$ cat config.mk
export PLATFORM = ihp-sg13g2
export DESIGN_NAME = seq_multiplier_flat
export DESIGN_NICKNAME = d
export VERILOG_FILES = /design/src/rtl/seq_multiplier_if.sv /design/src/rtl/seq_multiplier.sv /design/src/flat_wrapper.sv
export SDC_FILE = /design/constraint.sdc
export NUM_CORES = 1
export LEC_CHECK = 0
export BUFFER_PORTS_ARGS = -buffer_cell sg13g2_buf_2
export CAP_MARGIN = 20
export CORE_MARGIN = 20
export CORE_UTILIZATION = 55
export CTS_BUF_LIST = sg13g2_buf_4
export DETAILED_ROUTE_END_ITERATION = 7
export PLACE_DENSITY = 0.78
export SLEW_MARGIN = 20
export SYNTH_ARGS = -nofsm -noshare
export SYNTH_HDL_FRONTEND = slang
export SYNTH_SLANG_ARGS = --single-unit
$ cat constraint.sdc
create_clock -name clk -period 8.8 [get_ports clk]
set_input_delay 1.76 -clock clk [delete_from_list [all_inputs] [get_ports clk]]
set_output_delay 1.76 -clock clk [all_outputs]
set_load 0.02 [all_outputs]
$ cat src/rtl/seq_multiplier_if.sv
// Handshake bundle for seq_multiplier: operand request channel and product response channel.
// The master drives operands and out_ready; the slave (the multiplier) returns the product.
interface seq_multiplier_if #(
   parameter int unsigned MCAND_WID  = 32,
   parameter int unsigned MPLIER_WID = 32
);
   logic                            in_valid;
   logic                            in_ready;
   logic [MCAND_WID-1:0]            multicand;
   logic [MPLIER_WID-1:0]           multiplier;
   logic                            is_signed;
   logic                            out_valid;
   logic                            out_ready;
   logic [MCAND_WID+MPLIER_WID-1:0] product;

   modport master (
      output in_valid, multicand, multiplier, is_signed, out_ready,
      input  in_ready, out_valid, product
   );

   modport slave (
      input  in_valid, multicand, multiplier, is_signed, out_ready,
      output in_ready, out_valid, product
   );
endinterface

$ cat src/rtl/seq_multiplier.sv
// Iterative shift-add multiplier, one multiplier bit per cycle through a single MCAND_WID adder.
// Define MULT_SIGNED_EN to build two's-complement support (sign-magnitude around the core).
module seq_multiplier #(
   parameter int unsigned MCAND_WID  = 32,
   parameter int unsigned MPLIER_WID = 32
) (
   input logic             clk,
   input logic             rst,
   seq_multiplier_if.slave bus
);
   localparam int unsigned ProdWid = MCAND_WID + MPLIER_WID;
   localparam int unsigned CntWid  = (MPLIER_WID > 2) ? $clog2(MPLIER_WID) : 1;

   typedef enum logic [1:0] {StIdle, StBusy, StDone} state_e;

   state_e               state_q, state_d;
   logic [MCAND_WID-1:0]  mcand_q, mcand_d;
   logic [MCAND_WID-1:0]  acc_q, acc_d;
   logic [MPLIER_WID-1:0] mplier_q, mplier_d;
   logic [CntWid-1:0]     cnt_q, cnt_d;
   logic [ProdWid-1:0]    product_q, product_d;
   logic                  neg_q, neg_d, neg_in;

   logic [MCAND_WID-1:0]  mcand_in;
   logic [MPLIER_WID-1:0] mplier_in;
   logic [MCAND_WID:0]    sum;
   logic [ProdWid-1:0]    shifted;

`ifdef MULT_SIGNED_EN
   // Magnitude of the most-negative value wraps to 2^(W-1), which is correct as unsigned.
   always_comb begin
      mcand_in  = (bus.is_signed && bus.multicand[MCAND_WID-1]) ? -bus.multicand
                                                                 : bus.multicand;
      mplier_in = (bus.is_signed && bus.multiplier[MPLIER_WID-1]) ? -bus.multiplier
                                                                   : bus.multiplier;
      neg_in    = bus.is_signed & (bus.multicand[MCAND_WID-1] ^ bus.multiplier[MPLIER_WID-1]);
   end
`else
   logic unused_is_signed;
   assign unused_is_signed = bus.is_signed;
   assign mcand_in         = bus.multicand;
   assign mplier_in        = bus.multiplier;
   assign neg_in           = 1'b0;
`endif

   // Carry out of the add lands in the accumulator MSB after the right shift.
   assign sum     = {1'b0, acc_q} + (mplier_q[0] ? {1'b0, mcand_q} : '0);
   assign shifted = {sum, mplier_q[MPLIER_WID-1:1]};

   always_comb begin
      state_d   = state_q;
      mcand_d   = mcand_q;
      acc_d     = acc_q;
      mplier_d  = mplier_q;
      cnt_d     = cnt_q;
      neg_d     = neg_q;
      product_d = product_q;
      case (state_q)
         StIdle: begin
            if (bus.in_valid) begin
               mcand_d  = mcand_in;
               mplier_d = mplier_in;
               neg_d    = neg_in;
               acc_d    = '0;
               cnt_d    = CntWid'(MPLIER_WID - 1);
               state_d  = StBusy;
            end
         end
         StBusy: begin
            acc_d    = shifted[ProdWid-1:MPLIER_WID];
            mplier_d = shifted[MPLIER_WID-1:0];
            if (cnt_q == '0) begin
               product_d = neg_q ? -shifted : shifted;
               state_d   = StDone;
            end else begin
               cnt_d = cnt_q - 1'b1;
            end
         end
         StDone: begin
            if (bus.out_ready) state_d = StIdle;
         end
         default: state_d = StIdle;
      endcase
   end

   always_ff @(posedge clk or posedge rst) begin
      if (rst) begin
         state_q   <= StIdle;
         mcand_q   <= '0;
         acc_q     <= '0;
         mplier_q  <= '0;
         cnt_q     <= '0;
         neg_q     <= 1'b0;
         product_q <= '0;
      end else begin
         state_q   <= state_d;
         mcand_q   <= mcand_d;
         acc_q     <= acc_d;
         mplier_q  <= mplier_d;
         cnt_q     <= cnt_d;
         neg_q     <= neg_d;
         product_q <= product_d;
      end
   end

   assign bus.in_ready  = (state_q == StIdle);
   assign bus.out_valid = (state_q == StDone);
   assign bus.product   = product_q;
endmodule

$ cat src/flat_wrapper.sv
// flat-port wrapper written by rule: the top's interface ports become plain ports
module seq_multiplier_flat 
#(
   parameter int unsigned MCAND_WID  = 32,
   parameter int unsigned MPLIER_WID = 32
)
  (clk, rst, bus_in_valid, bus_multicand, bus_multiplier, bus_is_signed, bus_out_ready, bus_in_ready, bus_out_valid, bus_product);
  seq_multiplier_if #(.MCAND_WID(MCAND_WID), .MPLIER_WID(MPLIER_WID)) bus_i ();
  input logic clk;
  input logic rst;
  input wire logic [$bits(bus_i.in_valid)-1:0] bus_in_valid;
  input wire logic [$bits(bus_i.multicand)-1:0] bus_multicand;
  input wire logic [$bits(bus_i.multiplier)-1:0] bus_multiplier;
  input wire logic [$bits(bus_i.is_signed)-1:0] bus_is_signed;
  input wire logic [$bits(bus_i.out_ready)-1:0] bus_out_ready;
  output wire logic [$bits(bus_i.in_ready)-1:0] bus_in_ready;
  output wire logic [$bits(bus_i.out_valid)-1:0] bus_out_valid;
  output wire logic [$bits(bus_i.product)-1:0] bus_product;
  assign bus_i.in_valid = bus_in_valid;
  assign bus_i.multicand = bus_multicand;
  assign bus_i.multiplier = bus_multiplier;
  assign bus_i.is_signed = bus_is_signed;
  assign bus_i.out_ready = bus_out_ready;
  assign bus_in_ready = bus_i.in_ready;
  assign bus_out_valid = bus_i.out_valid;
  assign bus_product = bus_i.product;
  seq_multiplier #(.MCAND_WID(MCAND_WID), .MPLIER_WID(MPLIER_WID)) u_core (.clk(clk), .rst(rst), .bus(bus_i));
endmodule
After elaboration in Yosys (flattened, before gate mapping)
Cells that the tools add are included.

word-level totals
  word-level logic and storage cells = 34
  output and inout bits = 66
  bits in registers = 167

operators by class
  reduce and logical (&&, ||, !) cells = 8
  eq/ne operators = 6
  add/sub/neg operators = 2
  muxes and demuxes = 12

operator list
  kind                                                   number
  case mux 32 bit (2 select lines)                       2
  2-to-1 mux 32 bit                                      3
  adder 32 x 33 -> 33 bit                                1
  2-to-1 mux 5 bit                                       2
  case mux 5 bit (2 select lines)                        1
  2-to-1 mux 2 bit                                       3
  inequality test 2 bit, second input constant           3
  case mux 2 bit (3 select lines)                        1
  AND reduction 2 bit                                    3
  AND reduction 3 bit                                    2
  zero test 5 bit                                        1
  subtractor 5 x 1 -> 5 bit, second input constant       1
  == test 2 x 1 -> 1 bit, second input constant          1
  == test 2 bit, second input constant                   1
  zero test 2 bit                                        1
  inequality test 2 x 1 -> 1 bit, second input constant  1
  nonzero test 2 bit                                     1

Longest topological paths before layout
Gate-level depths: netlist (run 1).

  depth after elaboration = 3
  mapped depth = 15
  mapped depth without buffers = 12

Worst setup path before layout (run 1)
No wires, ideal clock.

  path kind = input port to flip-flop
  from = input port bus_in_valid
  to = register u_core.mcand_q[17]
  path slack = 6.190 ns
  setup time = 0.122 ns
  data required time = 8.678 ns
  cell stages on the path = 5
  data arrival time = 2.488 ns
  path through = buf_1 nand2_1 buf_1 buf_1 mux2_1

between the ends
  longest elaborated chain between the ends = 1

RTL lines
  element                               RTL line              text
  start, declared                       flat_wrapper.sv:11    input wire logic [$bits(bus_i.in_valid)-1:0] bus_in_valid;
  AND reduction 2 bit (no source line)  -
  end signal, assigned                  seq_multiplier.sv:97  mcand_q <= mcand_d;
  end, declared                         seq_multiplier.sv:17  logic [MCAND_WID-1:0] mcand_q, mcand_d;

No other way between the ends.
A chain may end at the register's enable or synchronous reset.

==> flow_summary_export.csv, run 1 <==
group,metric,value,unit
timing,whs,280.9,ps
global_route,antenna_found_initial,0,
routing,first_pass_iters,5,
timing,tightestPinTransition,414.6,ps
power_and_ir_drop,power_per_cell_area,168.6,mW/mm^2
yosys,synth_flop_cell,"dfrbpq_1",
yosys,yosys-top-cells-area,"dfrbpq_1 (48%), o21ai_1 (9.0%), nand2_1 (7.1%)",
setup_path,crit_fanout,8,
cells_and_area,syn2layout_area_growth,10.90,%
timing,setup_violations,0,
place,dp_hpwl,25950,um
yosys,synthMostInstantiatedCell,"o21ai_1",
timing,slew_viol_final,0,
flow_run,drv_cap,0,
setup_path,end_kind,"async pin",
yosys,synthTopCellsByCount,"o21ai_1 (170), nand2_1 (168), dfrbpq_1 (167)",
cts,cts-buffers-inserted,49,
yosys,ys_seq_area_frac,0.4766,
setup_path,cp-start-kind,"input pin",
cts,post-cts-setup-buffers,0,
cells_and_area,nNetsFinal,1352,
die,dieHeight,216.7,um
cts,htree_levels,5,
timing,finalHoldViolations,0,
outcome,status,"finished with violations",
yosys,avgSynthCellArea,15.71,um^2
routing,via_per_inst,6.323,
die,die_x,216.7,um
routing,routedWlPerCell,25.71,um
setup_path,cpPeakStageDelay,250,ps
cts,clockBufferDepth,3,
global_route,grt_pass1_vias,8118,
routing,drcViolationCount,0,
timing,period_share,0.3439,
timing,fin_skew,17.61,ps
setup_path,crit_chain,"buf_2, inv_1, buf_1, buf_1, buf_1, buf_1, buf_1, buf_1",
setup_path,cp_slowest_cell,"buf_1",
cts,cts.clk_slew.worst_paths,40,ps
timing,tns,0,ps
routing,routed_wl,33120,um
setup_path,crit_top_cell,"buf_1",
timing,rsz0062_at_grt,"no",
routing,detail-route-antenna-nets,0,
routing,vias,8144,
global_route,grt_max_degree,17,
global_route,overflow,0,
yosys,netlist.area_leader.share,0.4766,
global_route,grt_first_pass_wirelength,52470,um
place,port_buffers,133,
hold_path,hold_class,"flop to flop",
cts,hold_buffers,0,
timing,fmaxAchievable,330.5,MHz
power_and_ir_drop,irDropWorstVdd,2.974,mV
die,n_tap_cell,0,
yosys,syn-cell-area,0.01717,mm^2
setup_path,worst-path-buf-inv,8,
cells_and_area,drive_gt1_frac,0.1444,
setup_path,cp_data_required_time,9000,ps
cts,ctsResizeCount,0,
yosys,yosysWarnings,1,
setup_path,crit_family,"buffers and inverters",
cts,cts_tree,"built",
setup_path,worstSetupPathType,"input pin to async pin",
timing,drv_fanout,1,
outcome,violations,"max-fanout violations",
cts,clockRootBuffer,"buf_4",
yosys,synthCells,1093,
yosys,synth-seq-cells,167,
yosys,post-synth-top-area-cell,"dfrbpq_1",
die,start_util,0.5604,
yosys,yosysUniqueCellTypes,30,
timing,timing.final.crit_period,3026,ps
cells_and_area,num_antenna_cells,0,
place,gp_congestion,0.5598,
power_and_ir_drop,leakage,0.8257,uW
routing,drt_iter0_drc,434,
yosys,synth_fp_nets,1162,
global_route,grt_usage,0.09284,
cts,worstSkewPairLatency,400,ps
timing,relSlewSlack,0.8347,
die,coreArea,0.03063,mm^2
cts,cts_sinks,167,
setup_path,cp.arrival,3230,ps
die,num_io_pins,135,
die,dieArea,0.04694,mm^2
die,rows,46,
-- through the flow --
stage | util | power [uW] | setup WS (ps) | instance area, um^2 | std cells
2_1_floorplan | - | 2544 | 3992 | 17170 | 1093
3_3_place_gp | 0.5970 | 2779 | 5388 | 18290 | 1232
3_5_place_dp | 0.5970 | 2822 | 5354 | 18290 | 1232
4_1_cts | 0.6215 | 3215 | 5762 | 19040 | 1288
5_1_grt | 0.6215 | 3403 | 5649 | 19040 | 1288
6_report | 0.6215 | 3210 | 5774 | 19040 | 1288
-- cells by family after synthesis --
group                  share of synthesized area
AND/OR/NAND/NOR                           0.1892
buffers and inverters                    0.06247
multiplexers                             0.05708
XOR/XNOR                                 0.05497
flip-flops                                0.4766
AO/OA/AOI/OAI                             0.1596
-- metal layers --
| metal | track usage | up-vias | routed length (um) |
|---|---|---|---|
| Metal2 | 0.2405 | 3690 | 17660 |
| Metal4 | 0.001028 | 4 | 1235 |
| Metal1 | - | 4238 | - |
| Metal5 | 0 | - | 27 |
| Metal3 | 0.1411 | 212 | 14200 |
-- power breakdown --
part | switching, uW | internal, uW
combinational | 647 | 476
sequential | 206 | 1490
clock | 185 | 206
total | 1040 | 2170
-- worst min-delay path, cell delays in order (launching register included) --
cell	delay [ps]
dfrbpq_1	180
nand2_1	30
o21ai_1	40
-- area by class of cell --
class | count | area (um^2)
fillers | 1587 | 11590
flip-flops and latches | 167 | 8181
multi-input cells | 788 | 7913
repair buffers | 245 | 2019
clock buffers | 49 | 711.2
inverters | 32 | 174.2
clock inverters | 7 | 38.10
-- final timing paths --
kind | start | endpoint | slack [ps] | cells after the start
hold / removal | u_core.bus.product[49] | u_core.bus.product[49] | 280 | 2
max in group clk | u_core.state_q[1] | bus_in_ready | 5970 | 3
min in group asynchronous | rst | u_core.bus.product[4] | 1810 | 3
setup reg to reg | u_core.mplier_q[0] | u_core.bus.product[60] | 6230 | 16
hold reg to reg | u_core.bus.product[49] | u_core.bus.product[49] | 280 | 2
setup / recovery | rst | u_core.acc_q[17] | 5770 | 8
-- placed cells by master, fill, tap and decap left out --
cell type    n
a21o_1      11
nand4_1      9
buf_4       49
nor2b_1     43
inv_1       39
nand2b_1    16
mux2_1      54
or4_1        2
nor4_2       3
nor3_1      22
and2_1      14
and3_1       8
o21ai_1    170
dfrbpq_1   167
or2_1        8
a21oi_1     40
a21oi_2      1
and4_1       1
nor2_1      46
a221oi_1     8
nand2_1    168
nand3_1     37
a22oi_1     52
buf_2      133
nor4_1       6
xnor2_1     46
buf_1      112
or3_1        4
xor2_1      19
-- state kept, by name (all words and copies together) (netlist names) --
signal              cells
u_core.cnt_q            5
u_core.bus.product     64
u_core.mcand_q         32
u_core.state_q          2
u_core.acc_q           32
u_core.mplier_q        32
(Power assumes the default switching activity.)
==> run 2, diff against run 1 <==
--- a/config.mk
+++ b/config.mk
@@ -5,13 +5,14 @@
 export SDC_FILE = /design/constraint.sdc
 export NUM_CORES = 1
 export LEC_CHECK = 0
+export ABC_AREA = 1
 export BUFFER_PORTS_ARGS = -buffer_cell sg13g2_buf_2
 export CAP_MARGIN = 20
 export CORE_MARGIN = 20
-export CORE_UTILIZATION = 55
+export CORE_UTILIZATION = 52
 export CTS_BUF_LIST = sg13g2_buf_4
 export DETAILED_ROUTE_END_ITERATION = 7
-export PLACE_DENSITY = 0.78
+export PLACE_DENSITY = 0.79
 export SLEW_MARGIN = 20
 export SYNTH_ARGS = -nofsm -noshare
 export SYNTH_HDL_FRONTEND = slang
==> constraint.sdc (replaced) <==
create_clock -name clk -period 2.71 [get_ports clk]
set_input_delay 0.542 -clock clk [delete_from_list [all_inputs] [get_ports clk]]
set_output_delay 0.542 -clock clk [all_outputs]
set_load 0.02 [all_outputs]
==> run 2 against run 1 <==
Non-clock buffer count down 30. Area after synthesis down 15%. The run still ends with max-fanout violations unresolved. Sequential power rose to 3.2 times the previous value. Worst hold slack better by 6.6 ps. Via count down 20%. Global-route usage down 0.70 points. Wire length down 17%. Utilization down 0.23 points. Setup slack worse by 5600 ps. Largest cell class unchanged. Design area down 12%. Final cell count down 14%.
==> flow_summary_export.csv, run 2 <==
group,metric,value,unit
setup_path,end_kind,"flop",
place,dp_hpwl,21350,um
hold_path,holdPathStages,2,
die,num_io_pins,135,
timing,fin_skew,15.10,ps
routing,drcViolationCount,0,
setup_path,cp.arrival,2770,ps
yosys,synthCells,874,
yosys,syn-cell-area,0.01455,mm^2
cells_and_area,largest_reg_flops,64,
timing,tns,0,ps
routing,detail-route-antenna-nets,0,
timing,period_share,0.9201,
timing,timing.final.crit_period,2493,ps
die,die_x,207.3,um
routing,first_pass_iters,4,
cts,cts-buffers-inserted,49,
yosys,avgSynthCellArea,16.65,um^2
global_route,grt_first_pass_wirelength,42710,um
hold_path,min_to,"u_core.bus.product[57]",
die,rows,43,
yosys,netlist.area_leader.share,0.5622,
timing,tightestPinTransition,278.8,ps
cts,htree_levels,5,
global_route,grt_pass1_vias,6613,
power_and_ir_drop,irDropWorstVdd,8.843,mV
die,dieArea,0.04297,mm^2
routing,vias,6475,
place,dp.cells,1047,
cells_and_area,layout_common_cells,"dfrbpq_1 (166), nand2_1 (137), buf_2 (136), inv_1 (107), o21ai_1 (94)",
timing,slew_viol_final,0,
yosys,yosysWarnings,1,
setup_path,crit_top_cell,"nand2_2",
cts,worstSkewPairLatency,400,ps
cts,cts_sinks,167,
global_route,overflow,0,
global_route,antenna_found_initial,0,
outcome,status,"finished with violations",
yosys,synth-seq-cells,167,
cells_and_area,fillers,1393,
timing,setup_violations,0,
flow_run,drv_cap,0,
setup_path,rr_worst_depth,30,
cells_and_area,utilization,0.6192,
outcome,violations,"max-fanout violations",
routing,routedWlPerCell,24.72,um
setup_path,cp_slowest_cell,"dfrbpq_2",
setup_path,r2r_end,"u_core.bus.product[60]",
routing,via_per_inst,5.849,
cells_and_area,num_antenna_cells,0,
setup_path,cp-start-kind,"flop",
cts,clockBufferDepth,3,
yosys,synth_comb_area_leader,"simple AND/OR/NAND/NOR gates",
die,n_tap_cell,0,
yosys,synth_flop_cell,"dfrbpq_1",
cts,cts.clk_slew.worst_paths,40,ps
global_route,grt_usage,0.08586,
setup_path,cpPeakStageDelay,220,ps
setup_path,crit_fanout,5,
routing,drt_iter0_drc,362,
yosys,yosys-top-cells-area,"dfrbpq_1 (56%), nand2_1 (6.8%), o21ai_1 (5.9%)",
timing,fmaxAchievable,401.0,MHz
setup_path,worst-path-buf-inv,1,
die,coreArea,0.02715,mm^2
place,port_buffers,133,
timing,finalHoldViolations,0,
timing,relSlewSlack,0.8888,
power_and_ir_drop,leakage,0.7472,uW
setup_path,crit_family,"simple AND/OR/NAND/NOR gates",
cts,clockRootBuffer,"buf_4",
yosys,yosys-mux-area-fraction,0.05736,
hold_path,worstHoldStart,"u_core.bus.product[57]",
yosys,yosysUniqueCellTypes,25,
global_route,grt_max_degree,17,
setup_path,reg2reg_from,"u_core.mplier_q[0]",
setup_path,worstSetupPathType,"flop to flop",
yosys,ys_seq_area_frac,0.5622,
setup_path,cp_data_required_time,2990,ps
yosys,synth_fp_nets,943,
setup_path,reg2reg_slack,220,ps
cells_and_area,final_cells,1107,
yosys,synthTopCellsByCount,"dfrbpq_1 (167), nand2_1 (137), inv_1 (101)",
power_and_ir_drop,power_per_cell_area,599.0,mW/mm^2
yosys,synth-simple-area-share,0.1834,
hold_path,hold_class,"flop to flop",
timing,drv_fanout,1,
timing,whs,287.5,ps
place,gp_congestion,0.5075,
die,start_util,0.5360,
die,dieHeight,207.3,um
yosys,post-synth-top-area-cell,"dfrbpq_1",
cells_and_area,drive_gt1_frac,0.2051,
routing,routed_wl,27370,um
cts,cts_tree,"built",
cells_and_area,syn2layout_area_growth,15.52,%
cells_and_area,final_common_cell,"dfrbpq_1",
yosys,synth_compound_area_frac,0.1104,
yosys,synthMostInstantiatedCell,"dfrbpq_1",
yosys,yosys.area_share.xor_xnor,0.02693,
cells_and_area,nNetsFinal,1171,
run 2: changes by cell type after synthesis, moves of 13 or more:
cell,before,now
nand2_1,168,137
o21ai_1,170,94
buf_1,73,35
a21oi_1,40,60
buf_2,22,2
inv_1,32,101
and2_1,14,1
xnor2_1,46,17
nor2b_1,43,8
nand2_2,0,37
a22oi_1,52,18
run 2: power breakdown:
| part | total [uW] | internal, uW | switching (uW) |
|---|---|---|---|
| Clock | 1280 | 668 | 607 |
| Sequential | 5380 | 4980 | 404 |
| Combinational | 3410 | 1370 | 2040 |
| Total | 10100 | 7020 | 3050 |
run 2: area by class of cell:
type / instances / area, um^2 / share of cell area
multi-input cells: 568 / 5503 / 0.3274
clock buffers: 49 / 711.2 / 0.04231
inverters: 101 / 551.6 / 0.03281
flip-flops and latches: 167 / 8183 / 0.4868
repair buffers: 215 / 1823 / 0.1085
clock inverters: 7 / 38.10 / 0.002267
run 2: logic make-up (layout without fill, tap and decap cells):
| kind of cell | after synthesis | in the layout |
|---|---|---|
| buffers and inverters | 139 | 372 |
| xor gates and xnor gates | 27 | 27 |
| AOI/OAI and AO/OA | 173 | 173 |
| and+or+nand+nor | 322 | 322 |
| muxes | 46 | 46 |
| DFF | 167 | 167 |
run 2: per-layer routing:
metal,vias up,track usage,wire [um]
Metal1,3437,-,-
Metal2,2914,0.2199,14710
Metal3,120,0.1306,11520
Metal4,4,0.003237,1098
Metal5,-,0,39
run 2: timing repair:
action,4_1_cts,5_1_grt
hold buffers,0,0
endpoints found under the setup margin,0,14
setup buffers,0,4
gates resized for setup,0,5
run 2: how the worst max path moves through the flow:
stage | start | end | cells after the start
after floorplan | u_core.mplier_q[0] | u_core.bus.product[63] | 37
after global placement | u_core.mplier_q[0] | u_core.bus.product[63] | 36
after detailed placement | u_core.mplier_q[0] | u_core.acc_q[30] | 31
after CTS | u_core.mplier_q[0] | u_core.bus.product[60] | 30
after global routing | u_core.mplier_q[0] | u_core.acc_q[28] | 30
final | u_core.mplier_q[0] | u_core.bus.product[60] | 30
run 2: worst min-delay path, delay by kind of cell (launching register included):
| family | cells | cell delay [ps] |
|---|---|---|
| flip-flops | 1 | 180 |
| AO/OA/AOI/OAI | 1 | 40 |
| AND/OR/NAND/NOR | 1 | 40 |
run 2: through the flow:
step / area, um^2 / total power, uW / setup WS (ps)
after floorplan: 14550 / 7778 / 422.9
after global placement: 16010 / 8693 / 182.3
after detailed placement: 16010 / 8817 / 108.7
after CTS: 16760 / 10090 / 87.45
after global routing: 16810 / 10670 / -7.440
final: 16810 / 10070 / 216.5
